--- src/rtl/rf_ctrl_pkg.sv ---
// Shared constants and types for the register-file writeback scheduler.
package rf_ctrl_pkg;
   localparam int ADDR_W = 3;
   localparam int DATA_W = 16;
   localparam int NREG   = 2 ** ADDR_W;

   typedef enum logic {
      SRC_ALU = 1'b0,
      SRC_MEM = 1'b1
   } src_e;
endpackage

--- src/rtl/rr_arb2.sv ---
// Two-requester round-robin arbiter: bit 0 = ALU, bit 1 = MEM.
// The fairness pointer only moves on a tie, so a lone requester never steals the next tie.
module rr_arb2
   import rf_ctrl_pkg::*;
(
   input  logic       clk,
   input  logic       reset,
   input  logic [1:0] req_i,
   output logic [1:0] gnt_o
);

   src_e rr_last_q, rr_last_d;

   always_comb begin
      gnt_o     = 2'b00;
      rr_last_d = rr_last_q;
      unique case (req_i)
         2'b01: gnt_o = 2'b01;
         2'b10: gnt_o = 2'b10;
         2'b11: begin
            if (rr_last_q == SRC_ALU) begin
               gnt_o     = 2'b10;
               rr_last_d = SRC_MEM;
            end else begin
               gnt_o     = 2'b01;
               rr_last_d = SRC_ALU;
            end
         end
         default: gnt_o = 2'b00;
      endcase
   end

   always_ff @(posedge clk) begin
      if (reset) rr_last_q <= SRC_ALU;
      else       rr_last_q <= rr_last_d;
   end

endmodule

--- src/rtl/rf_wb_scheduler.sv ---
// Register-file write-port scheduler: ALU/MEM arbitration, registered write stage,
// and a per-register busy scoreboard that gates issue on RAW/WAW hazards.
module rf_wb_scheduler #(
   parameter int ADDR_W = rf_ctrl_pkg::ADDR_W,
   parameter int DATA_W = rf_ctrl_pkg::DATA_W,
   parameter int NREG   = 2 ** ADDR_W
) (
   input  logic              clk,
   input  logic              reset,
   input  logic              iss_valid,
   input  logic              iss_wr,
   input  logic [ADDR_W-1:0] iss_dst,
   input  logic [ADDR_W-1:0] iss_src1,
   input  logic [ADDR_W-1:0] iss_src2,
   output logic              iss_ready,
   input  logic              alu_valid,
   input  logic [ADDR_W-1:0] alu_addr,
   input  logic [DATA_W-1:0] alu_data,
   output logic              alu_ready,
   input  logic              mem_valid,
   input  logic [ADDR_W-1:0] mem_addr,
   input  logic [DATA_W-1:0] mem_data,
   output logic              mem_ready,
   output logic              rf_we,
   output logic [ADDR_W-1:0] rf_waddr,
   output logic [DATA_W-1:0] rf_wdata,
   output logic [NREG-1:0]   busy,
   output logic              err_unres
);

   logic [NREG-1:0]   busy_q, busy_d;
   logic              rf_we_q, rf_we_d;
   logic [ADDR_W-1:0] rf_waddr_q, rf_waddr_d;
   logic [DATA_W-1:0] rf_wdata_q, rf_wdata_d;
   logic              err_q, err_d;
   logic [1:0]        gnt;
   logic              iss_set;

   rr_arb2 u_arb (
      .clk   (clk),
      .reset (reset),
      .req_i ({mem_valid, alu_valid}),
      .gnt_o (gnt)
   );

   assign alu_ready = gnt[0];
   assign mem_ready = gnt[1];

   // Hazard check reads registered busy only; a commit frees its register one cycle later.
   assign iss_ready = !(busy_q[iss_src1] | busy_q[iss_src2] | (iss_wr & busy_q[iss_dst]));
   assign iss_set   = iss_valid & iss_ready & iss_wr;

   always_comb begin
      rf_we_d    = |gnt;
      rf_waddr_d = rf_waddr_q;
      rf_wdata_d = rf_wdata_q;
      if (gnt[1]) begin
         rf_waddr_d = mem_addr;
         rf_wdata_d = mem_data;
      end else if (gnt[0]) begin
         rf_waddr_d = alu_addr;
         rf_wdata_d = alu_data;
      end
   end

   // Clear on commit first so a same-edge set of the same register wins.
   always_comb begin
      busy_d = busy_q;
      if (rf_we_q) busy_d[rf_waddr_q] = 1'b0;
      if (iss_set) busy_d[iss_dst]    = 1'b1;
      err_d  = err_q | (rf_we_q & ~busy_q[rf_waddr_q]);
   end

   always_ff @(posedge clk) begin
      if (reset) begin
         busy_q     <= '0;
         rf_we_q    <= 1'b0;
         rf_waddr_q <= '0;
         rf_wdata_q <= '0;
         err_q      <= 1'b0;
      end else begin
         busy_q     <= busy_d;
         rf_we_q    <= rf_we_d;
         rf_waddr_q <= rf_waddr_d;
         rf_wdata_q <= rf_wdata_d;
         err_q      <= err_d;
      end
   end

   assign rf_we     = rf_we_q;
   assign rf_waddr  = rf_waddr_q;
   assign rf_wdata  = rf_wdata_q;
   assign busy      = busy_q;
   assign err_unres = err_q;

endmodule

--- config.mk ---
export PLATFORM = ihp-sg13g2
export DESIGN_NAME = rf_wb_scheduler
export DESIGN_NICKNAME = d
export VERILOG_FILES = /design/src/rtl/rf_ctrl_pkg.sv /design/src/rtl/rr_arb2.sv /design/src/rtl/rf_wb_scheduler.sv
export SDC_FILE = /design/constraint.sdc
export NUM_CORES = 1
export LEC_CHECK = 0
export BUFFER_PORTS_ARGS = -buffer_cell sg13g2_buf_2
export CORE_MARGIN = 35
export CORE_UTILIZATION = 53
export CTS_CLUSTER_DIAMETER = 50
export DETAILED_ROUTE_END_ITERATION = 10
export PLACE_DENSITY_LB_ADDON = 0.12
export SLEW_MARGIN = 10
export SYNTH_ARGS = -nofsm -noshare
export SYNTH_HDL_FRONTEND = slang
export SYNTH_SLANG_ARGS = --single-unit
--- constraint.sdc ---
create_clock -name clk -period 3.4 [get_ports clk]
set_clock_uncertainty 0.2 [all_clocks]
set_input_delay 0 -clock clk [delete_from_list [all_inputs] [get_ports clk]]
set_output_delay 0 -clock clk [all_outputs]
set_load 0.05 [all_outputs]
# == Word level (Yosys, flattened, before mapping) ==
# Index checks and enable logic that the tools add are counted.
# word_totals
latchBits,0
in_bits,53
mem_count,0
register_bits,30
ramBits,0
output_inout_bits,32
mem_bits_ro,0
wordCells,52
# op_classes
n_bitwise,11
shift,0
n_eq_ne,3
div,0
add_sub_neg,0
n_reduce_logical,5
order_cmp,6
n_mul,0
mux,21
# op_table
operator,n
$mux W16,2
$lt A3 B4 Y1 const B,4
$mux W8,2
$bmux W1 S3,4
$and A8 B8 Y8,1
$not A8 Y8,1
$or A8 B8 Y8,1
$mux W1,7
$demux W1 S3,2
$ge A3 B1 Y1 const B,2
$mux W3,2
$pmux W2 S3,1
$and A1 B1 Y1,4
$eq A2 B2 Y1 const B,2
$or A1 B1 Y1,3
$eq A2 B1 Y1 const B,1
$logic_and A1 B1 Y1,2
$mux W2,1
$reduce_bool A2 Y1,1
$reduce_or A2 Y1,1
$logic_not A1 Y1,1
$not A1 Y1,1

# == Depth between registers and ports, before layout ==
# Gate-level depths: netlist of the first run.
# logic_depth
depth_word,9
mapped_depth,6
mapped_depth_nobuf,4

# == Cells and area by module ==
# From an unflattened synthesis of the first run, not the netlist that was laid out.
# hier_totals
cells_unflattened,216
hier_area_um2,3514.4
# modules_own_cells
module,n_inst,area_per_inst_um2,cells_each,seq_area_each_um2
rf_wb_scheduler,1,3380.2,206,1420.7
rr_arb2,1,134.3,10,49.0

# == Least setup slack after synthesis of the first run ==
# No wires, ideal clock.
# synth_path
kind,reg-to-output
start,"register busy_q[7], in the netlist busy[7]"
end,output iss_ready
t_arrival_ns,1.164
path_stages_with_launch,5
n_path_buf,0
slack_ns,2.036
required_ns,3.200
path_cell_list,dfrbpq_1 mux4_1 mux2_1 or2_1 a21oi_1
# synth_via
elab_chain_cells,5
word_cells_on_any_way,10
classes_between,6 x mux; 3 x bitwise; 1 x reduce/logical
# synth_lines
element,line_no,rtl
"start, declared",rf_wb_scheduler.sv:31,"logic [NREG-1:0] busy_q, busy_d;"
"start signal, assigned",rf_wb_scheduler.sv:82,busy_q <= busy_d;
$bmux W1 S3,rf_wb_scheduler.sv:50,assign iss_ready = !(busy_q[iss_src1] | busy_q[iss_src2] | (iss_wr & busy_q[iss_dst]));
$mux W1 (not written as such),rf_wb_scheduler.sv:50,
$or A1 B1 Y1 / $and A1 B1 Y1 (equally long branches),rf_wb_scheduler.sv:50,
$or A1 B1 Y1 (*),rf_wb_scheduler.sv:50,
$logic_not A1 Y1 (*),rf_wb_scheduler.sv:50,
"end, declared",rf_wb_scheduler.sv:15,"output logic iss_ready,"
# Mark *: on every way between the ends. The rest lies on a longest branch, timed or not. The select of a mux whose other input is x is not followed.

# == Worst setup path in the final report of the first run ==
# layout_path
start,input mem_valid
end,"register rf_waddr_q[0], in the netlist rf_waddr[0]"
# layout_via
elab_chain_cells,3
word_cells_on_any_way,6
classes_between,3 x eq/ne; 2 x mux; 1 x reduce/logical
# layout_lines
element,line_no,rtl
"start, declared",rf_wb_scheduler.sv:20,"input logic mem_valid,"
$eq A2 B2 Y1 / $eq A2 B1 Y1 (equally long branches),rr_arb2.sv:17,unique case (req_i)
$pmux W2 S3 (*),rr_arb2.sv:17,
$mux W3 / $reduce_bool A2 Y1 (equally long branches),--,
"end signal, assigned",rf_wb_scheduler.sv:84,rf_waddr_q <= rf_waddr_d;
"end, declared",rf_wb_scheduler.sv:33,"logic [ADDR_W-1:0] rf_waddr_q, rf_waddr_d;"
# Mark *: on every way between the ends. The rest lies on a longest branch, timed or not.
# A chain may end at the register's enable or synchronous reset.

==> results of run 1 <==
[layout by cell type, fill, tap and decap left out]
master         instances
buf_1                  9
xnor2_1                1
mux2_1                25
mux4_1                 7
nor3_2                 1
dlygate4sd3_1         55
o21ai_1               16
a21o_1                19
buf_4                  9
or2_1                  3
dfrbpq_1              30
tiehi                 30
buf_2                 84
nand2_1                5
and2_1                19
nand2b_1               8
or4_1                  6
inv_1                  7
nor2_1                 1
nor2b_1                8
nand3b_1               1
nand3_1                1
nor4_1                 2
a21oi_1                5
[power by group]
group          internal, mW  switching (mW)  total [mW]
Clock                0.0983          0.0865       0.185
Combinational         0.109          0.0952       0.205
Sequential            0.502          0.0120       0.514
[area by class of cell]
type                    instances  area (µm²)  area share
inverters                       5        27.2     0.00515
flip-flops and latches         30        1470       0.278
tie cells                      30         218      0.0412
repair buffers                148        1730       0.327
clock buffers                   9         131      0.0247
clock inverters                 2        10.9     0.00206
multi-input cells             128        1700       0.322
[worst paths after layout]
kind                                 startpoint           to  slack (ns)  cells past startpoint
worst max register to register  u_arb.rr_last_q  rf_waddr[0]        1.17                      6
worst max-delay path                  mem_valid  rf_waddr[0]        1.06                      9
worst min register to register        err_unres    err_unres        0.10                      2
worst min-delay path                iss_src2[2]      busy[0]        0.06                      5
[timing repair]
action	CTS	global route
gates resized for setup	0	0
setup buffers	0	0
hold endpoints to repair	30	0
hold buffers	55	0
[registers in the layout (all words and copies together), names as in the netlist]
register	count
rf_we	1
busy	8
rf_wdata	16
u_arb.rr_last_q	1
rf_waddr	3
err_unres	1
[cell families (layout without fill, tap and decap cells)]
logic type | after synthesis | in the layout
xor+xnor | 1 | 1
simple gates | 55 | 55
mux | 32 | 32
compound gates | 40 | 40
buf+inv | 15 | 164
flops | 30 | 30
other cells | 1 | 30
[routing by layer]
metal,global-route usage,wire length (µm),part of all wire
Metal2,0.177,6220,0.55
Metal3,0.0975,4560,0.40
Metal4,0.00303,496,0.044
Metal5,0,2,0.00018
[critical path, cell delays in order]
cell and delay, ns:
dlygate4sd3_1 0.35, buf_2 0.10, inv_1 0.06, a21oi_1 0.29
buf_1 0.32, mux2_1 0.22, dlygate4sd3_1 0.39, a21o_1 0.12
dlygate4sd3_1 0.39
[per-stage QoR]
| stage | util | total power [mW] | std cells | instance area, µm² | hold slack, ns |
|---|---|---|---|---|---|
| 3_3_place_gp | 0.713 | 0.667 | 286 | 4240 | -0.00674 |
| 2_1_floorplan | - | 0.616 | 203 | 3510 | -0.0569 |
| 4_1_cts | 0.888 | 0.894 | 352 | 5280 | 0.0506 |
| 3_5_place_dp | 0.713 | 0.669 | 286 | 4240 | 0.00454 |
| 6_report | 0.888 | 0.904 | 352 | 5280 | 0.0617 |
| 5_1_grt | 0.888 | 0.928 | 352 | 5280 | 0.0754 |
==> flow_metrics.py, run 1 <==
metrics = {
    "run_status": {
        "status": "completed",
    },
    "timing": {
        "worst_slack_ns": 1.06,
        "rsz0062_at_grt": "no",
        "slew_headroom": 0.846,
        "fmax_mhz": 427,
        "period_share": 0.689,
        "drv_fanout": 0,
        "setup_tns_ns": 0,
        "maxSlewViolCount": 0,
        "fin_crit_ns": 2.34,
        "worst_pin_slew_ns": 0.387,
        "setup_violations": 0,
        "finalHoldViolations": 0,
    },
    "worst_setup_path": {
        "path_max_fanout": 8,
        "cp.required_ns": 3.30,
        "start_kind": "input pin",
        "crit_arrival_ns": 2.25,
        "path_class": "input pin to register",
        "cp-end-kind": "register",
    },
    "synthesis": {
        "post-synth-top-count-cell": "dfrbpq_1",
        "ys_ff_latch": 30,
        "yosys-top-cells-area": "dfrbpq_1 44%, mux2_1 14%, mux4_1 8.1%, a21o_1 7.3%, and2_1 5.2%",
        "syn_area_per_cell_um2": 19.0,
        "ys_warn_count": 1,
        "synth_simple_gate_area_share": 0.162,
        "synthTopCellsByCount": "30 x dfrbpq_1, 25 x mux2_1, 19 x a21o_1, 19 x and2_1, 16 x o21ai_1",
        "synth_area_mm2": 0.00330,
        "yosysTopAreaCell": "dfrbpq_1",
        "synth_top_area_frac": 0.445,
        "yosysSeqAreaShare": 0.445,
        "synth_mux_area_frac": 0.218,
        "ys.flop_type": "dfrbpq_1",
        "synth-xor-area-share": 0.00439,
        "synth-compound-area-share": 0.131,
        "netlist_instances": 174,
        "synth_comb_area_leader": "multiplexers",
        "synth.distinct_cells": 24,
    },
    "route": {
        "wl_um": 11300,
        "postRouteAntennaNets": 0,
        "drt-pass1-iter-count": 4,
        "drcViolationCount": 0,
        "via_per_inst": 5.66,
        "vias": 1992,
        "wire_per_inst_um": 32.1,
        "drtIter0Drc": 160,
    },
    "placed_design": {
        "port_buffers": 84,
        "dp_hpwl_um": 7400,
        "place_ws_ns": 2.03,
        "gp_congestion": 0.553,
    },
    "global_route": {
        "grt_pass1_wl_um": 15800,
        "grt_use_total": 0.0672,
        "grt_start_max_net_pins": 9,
        "grt_pass1_vias": 2005,
        "antenna_found_initial": 0,
        "grt_overflow": 0,
    },
    "final_layout": {
        "diodes": 0,
        "finish.net_count": 405,
        "drive_gt1_frac": 0.267,
        "fillers": 173,
        "area_growth_pct": 59.9,
    },
    "cts": {
        "clkSinkCount": 30,
        "tritoncts": "built",
        "cts-root-buf": "buf_4",
        "clk_pin_slew_ns": 0.04,
        "numCtsBuffers": 9,
        "h-tree-depth": 3,
        "clk_latency_ns": 0.22,
        "max-clock-path-buffers": 2,
    },
    "floorplan": {
        "die_h_um": 149,
        "die-area_mm2": 0.0222,
        "num_tap_cells": 0,
        "ios": 85,
        "start_util": 0.555,
        "core_area_mm2": 0.00595,
        "rows": 20,
        "die_w_um": 149,
    },
    "power": {
        "powerDensity_mw_per_mm2": 171,
        "leakage_nw": 96.5,
        "vdd_drop_max_uv": 2760,
    },
    "job": {
        "maxCapViolCount": 0,
    },
    "worst_hold_path": {
        "hp-class": "input pin to register",
    },
}
No activity file was read; power rests on OpenSTA's default activity.
==> inputs of run 2 (changes only) <==
Settings changed: CORE_UTILIZATION 53 to 45.
Clock period 3.4 ns to 1.95 ns, I/O delays scaled along.
==> flow_metrics.py, run 2 (synthesized netlist as in run 1, its figures left out) <==
metrics = {
    "global_route": {
        "grt_overflow": 0,
        "grt_pass1_vias": 1924,
        "grt_start_max_net_pins": 9,
        "grt_pass1_wl_um": 14100,
        "grt_use_total": 0.0545,
        "antenna_found_initial": 0,
    },
    "job": {
        "maxCapViolCount": 0,
    },
    "placed_design": {
        "gp_congestion": 0.555,
        "port_buffers": 84,
        "placed_area_mm2": 0.00424,
        "dp_cells": 286,
        "place_ws_ns": 0.601,
        "dp_hpwl_um": 7420,
    },
    "worst_setup_path": {
        "path_max_fanout": 6,
        "cp-end-kind": "register",
        "path_class": "register to register",
        "start_kind": "register",
        "cp.required_ns": 1.85,
        "crit_arrival_ns": 1.79,
    },
    "timing": {
        "fmax_mhz": 529,
        "hold-worst-slack_ns": 0.0523,
        "finalHoldViolations": 0,
        "setup_violations": 0,
        "drv_fanout": 0,
        "period_share": 0.969,
        "maxSlewViolCount": 0,
        "slew_headroom": 0.873,
        "worst_pin_slew_ns": 0.319,
        "worst_slack_ns": 0.0599,
        "fin_crit_ns": 1.89,
        "setup_tns_ns": 0,
        "rsz0062_at_grt": "no",
    },
    "power": {
        "leakage_nw": 142,
        "powerDensity_mw_per_mm2": 297,
        "finalPower_mw": 1.55,
        "vdd_drop_max_uv": 6850,
    },
    "cts": {
        "cts_hold_buf": 51,
        "ctsResizeCount": 0,
        "clkSinkCount": 30,
        "cts_setup_buffers": 0,
        "max-clock-path-buffers": 2,
        "h-tree-depth": 3,
        "clk_pin_slew_ns": 0.04,
        "numCtsBuffers": 9,
        "cts-root-buf": "buf_4",
        "clk_latency_ns": 0.22,
        "tritoncts": "built",
    },
    "worst_hold_path": {
        "hp-class": "input pin to register",
    },
    "final_layout": {
        "layout.cells.most_common_list": "84 x buf_2, 51 x dlygate4sd3_1, 30 x dfrbpq_1, 30 x tiehi, 25 x mux2_1",
        "finish.net_count": 401,
        "drive_gt1_frac": 0.270,
        "area_growth_pct": 57.9,
        "final_area_mm2": 0.00522,
        "layout_commonest_cell": "buf_2",
        "largest_reg_flops": 16,
        "fillers": 287,
        "final_core_util": 0.769,
        "diodes": 0,
        "fin_cells": 348,
    },
    "floorplan": {
        "rows": 21,
        "num_tap_cells": 0,
        "die_h_um": 156,
        "ios": 85,
        "die-area_mm2": 0.0242,
        "start_util": 0.487,
        "core_area_mm2": 0.00678,
        "die_w_um": 156,
    },
    "route": {
        "wire_per_inst_um": 28.4,
        "vias": 1829,
        "postRouteAntennaNets": 0,
        "wl_um": 9900,
        "drtIter0Drc": 105,
        "drt-pass1-iter-count": 4,
        "drcViolationCount": 0,
        "via_per_inst": 5.26,
    },
    "run_status": {
        "status": "completed",
    },
}
## run 2: cell types whose count changed in the layout (fill, tap and decap cells not counted), sizes merged
cell | previous run | this run
dlygate4sd3 | 55 | 51
## run 2: report_power, final
part / internal [mW] / switching, mW
Combinational: 0.187 / 0.154
Sequential: 0.876 / 0.0194
Clock: 0.171 / 0.142
## run 2: final cells by class
type                    instances  area (µm²)  share of cell area
tie cells                      30         218              0.0417
multi-input cells             128        1700               0.326
clock inverters                 2        10.9             0.00209
repair buffers                144        1660               0.318
clock buffers                   9         131              0.0250
inverters                       5        27.2             0.00522
flip-flops and latches         30        1470               0.282
## run 2: layer usage
layer	wire [µm]	GRT usage	up-vias
Metal4	179	0	0
Metal1	-	-	973
Metal5	0	0	-
Metal3	4220	0.0837	34
Metal2	5500	0.140	822
## run 2: worst paths after layout
| check | slack (ns) | endpoint | startpoint | depth (start not counted) |
|---|---|---|---|---|
| worst max-delay path | 0.06 | rf_wdata[11] | u_arb.rr_last_q | 5 |
| worst min-delay path | 0.05 | busy[5] | iss_src1[0] | 4 |
| worst max register to register | 0.06 | rf_wdata[11] | u_arb.rr_last_q | 5 |
| worst min register to register | 0.10 | err_unres | err_unres | 2 |
## run 2: critical path: stages, from the launching register on
cell           delay, ns
dfrbpq_1            0.18
a21oi_1             0.26
mux2_1              0.24
dlygate4sd3_1       0.40
a21o_1              0.12
dlygate4sd3_1       0.37
==> inputs of run 3 (changes only) <==
Settings changed: REMOVE_ABC_BUFFERS set to 1.
==> flow_metrics.py, run 3 (synthesized netlist as in run 1, its figures left out) <==
metrics = {
    "worst_setup_path": {
        "cp.required_ns": 1.85,
        "crit_arrival_ns": 1.64,
        "cp-end-kind": "register",
        "path_max_fanout": 8,
        "path_class": "input pin to register",
        "start_kind": "input pin",
    },
    "cts": {
        "clk_pin_slew_ns": 0.04,
        "h-tree-depth": 3,
        "clk_latency_ns": 0.22,
        "max-clock-path-buffers": 2,
        "cts_setup_buffers": 0,
        "numCtsBuffers": 9,
        "cts-root-buf": "buf_4",
        "tritoncts": "built",
        "clkSinkCount": 30,
    },
    "floorplan": {
        "num_tap_cells": 0,
        "die-area_mm2": 0.0242,
        "core_area_mm2": 0.00678,
        "start_util": 0.487,
        "ios": 85,
        "die_h_um": 156,
        "die_w_um": 156,
        "rows": 21,
    },
    "global_route": {
        "antenna_found_initial": 0,
        "grt_pass1_vias": 1919,
        "grt_use_total": 0.0544,
        "grt_pass1_wl_um": 14100,
        "grt_start_max_net_pins": 9,
        "grt_overflow": 0,
    },
    "final_layout": {
        "fin_cells": 349,
        "multi_input_area_mm2": 0.00171,
        "final_area_mm2": 0.00522,
        "drive_gt1_frac": 0.272,
        "largest_reg_flops": 16,
        "ff_latch_area_mm2": 0.00147,
        "fillers": 271,
        "diodes": 0,
        "area_growth_pct": 58.0,
        "finish.net_count": 402,
        "final_core_util": 0.770,
        "layout.cells.most_common_list": "84 x buf_2, 50 x dlygate4sd3_1, 30 x dfrbpq_1, 30 x tiehi, 25 x mux2_1",
        "layout_commonest_cell": "buf_2",
    },
    "route": {
        "drcViolationCount": 0,
        "drt-pass1-iter-count": 4,
        "vias": 1804,
        "wire_per_inst_um": 28.4,
        "drtIter0Drc": 108,
        "via_per_inst": 5.17,
        "wl_um": 9920,
        "postRouteAntennaNets": 0,
    },
    "power": {
        "powerDensity_mw_per_mm2": 298,
        "leakage_nw": 145,
        "finalPower_mw": 1.56,
        "vdd_drop_max_uv": 7060,
    },
    "timing": {
        "maxSlewViolCount": 0,
        "worst_slack_ns": 0.218,
        "setup_violations": 0,
        "hold-worst-slack_ns": 0.0647,
        "slew_headroom": 0.899,
        "rsz0062_at_grt": "no",
        "worst_pin_slew_ns": 0.253,
        "drv_fanout": 0,
        "fmax_mhz": 577,
        "finalHoldViolations": 0,
        "setup_tns_ns": 0,
        "period_share": 0.888,
        "fin_crit_ns": 1.73,
    },
    "placed_design": {
        "dp_cells": 288,
        "dp_hpwl_um": 7530,
        "placed_area_mm2": 0.00426,
        "gp_congestion": 0.552,
        "place_ws_ns": 0.527,
        "port_buffers": 84,
    },
    "worst_hold_path": {
        "hp-class": "input pin to register",
    },
    "job": {
        "maxCapViolCount": 0,
    },
    "run_status": {
        "status": "completed",
    },
}
[run 3: cell types whose count changed in the layout (fill, tap and decap cells not counted), sizes merged]
| cell | before | now |
|---|---|---|
| buf | 102 | 104 |
| dlygate4sd3 | 51 | 50 |
[run 3: routing by layer]
layer	vias up	routed length (µm)	part of all wire	GRT usage
Metal4	0	234	0.024	0.00311
Metal1	970	-	-	-
Metal5	-	0	0	0
Metal3	43	4320	0.44	0.0876
Metal2	791	5370	0.54	0.132
[run 3: report_power, final]
group,switching [mW],internal (mW),total [mW]
clock network,0.150,0.171,0.322
logic,0.154,0.184,0.338
registers,0.0193,0.876,0.895
total,0.324,1.23,1.56
[run 3: cell type report]
class | count | area share
clock buffer | 9 | 0.0250
clock inverter | 2 | 0.00208
inverter | 5 | 0.00521
multi-input combinational | 128 | 0.327
sequential | 30 | 0.281
tie | 30 | 0.0417
timing repair buffer | 145 | 0.318
[run 3: path summary, 6_finish.rpt]
kind,startpoint,endpoint,slack (ns),cells after the start
min reg2reg,err_unres,err_unres,0.10,2
min,iss_src1[0],busy[7],0.06,4
max,mem_valid,rf_waddr[0],0.22,8
max reg2reg,busy[4],busy[1],0.23,6
[run 3: critical path: stages]
cell and delay [ns]:
dlygate4sd3_1 0.35, buf_2 0.10, inv_1 0.05, a21oi_2 0.17
buf_1 0.26, mux2_1 0.21, dlygate4sd3_1 0.38, a21o_1 0.11
[run 3: what timing repair did]
action | CTS | global route
endpoints found under the setup margin | 0 | 4
resized for setup | 0 | 1
endpoints found under the hold margin | 30 | 0
hold buffers | 50 | 0
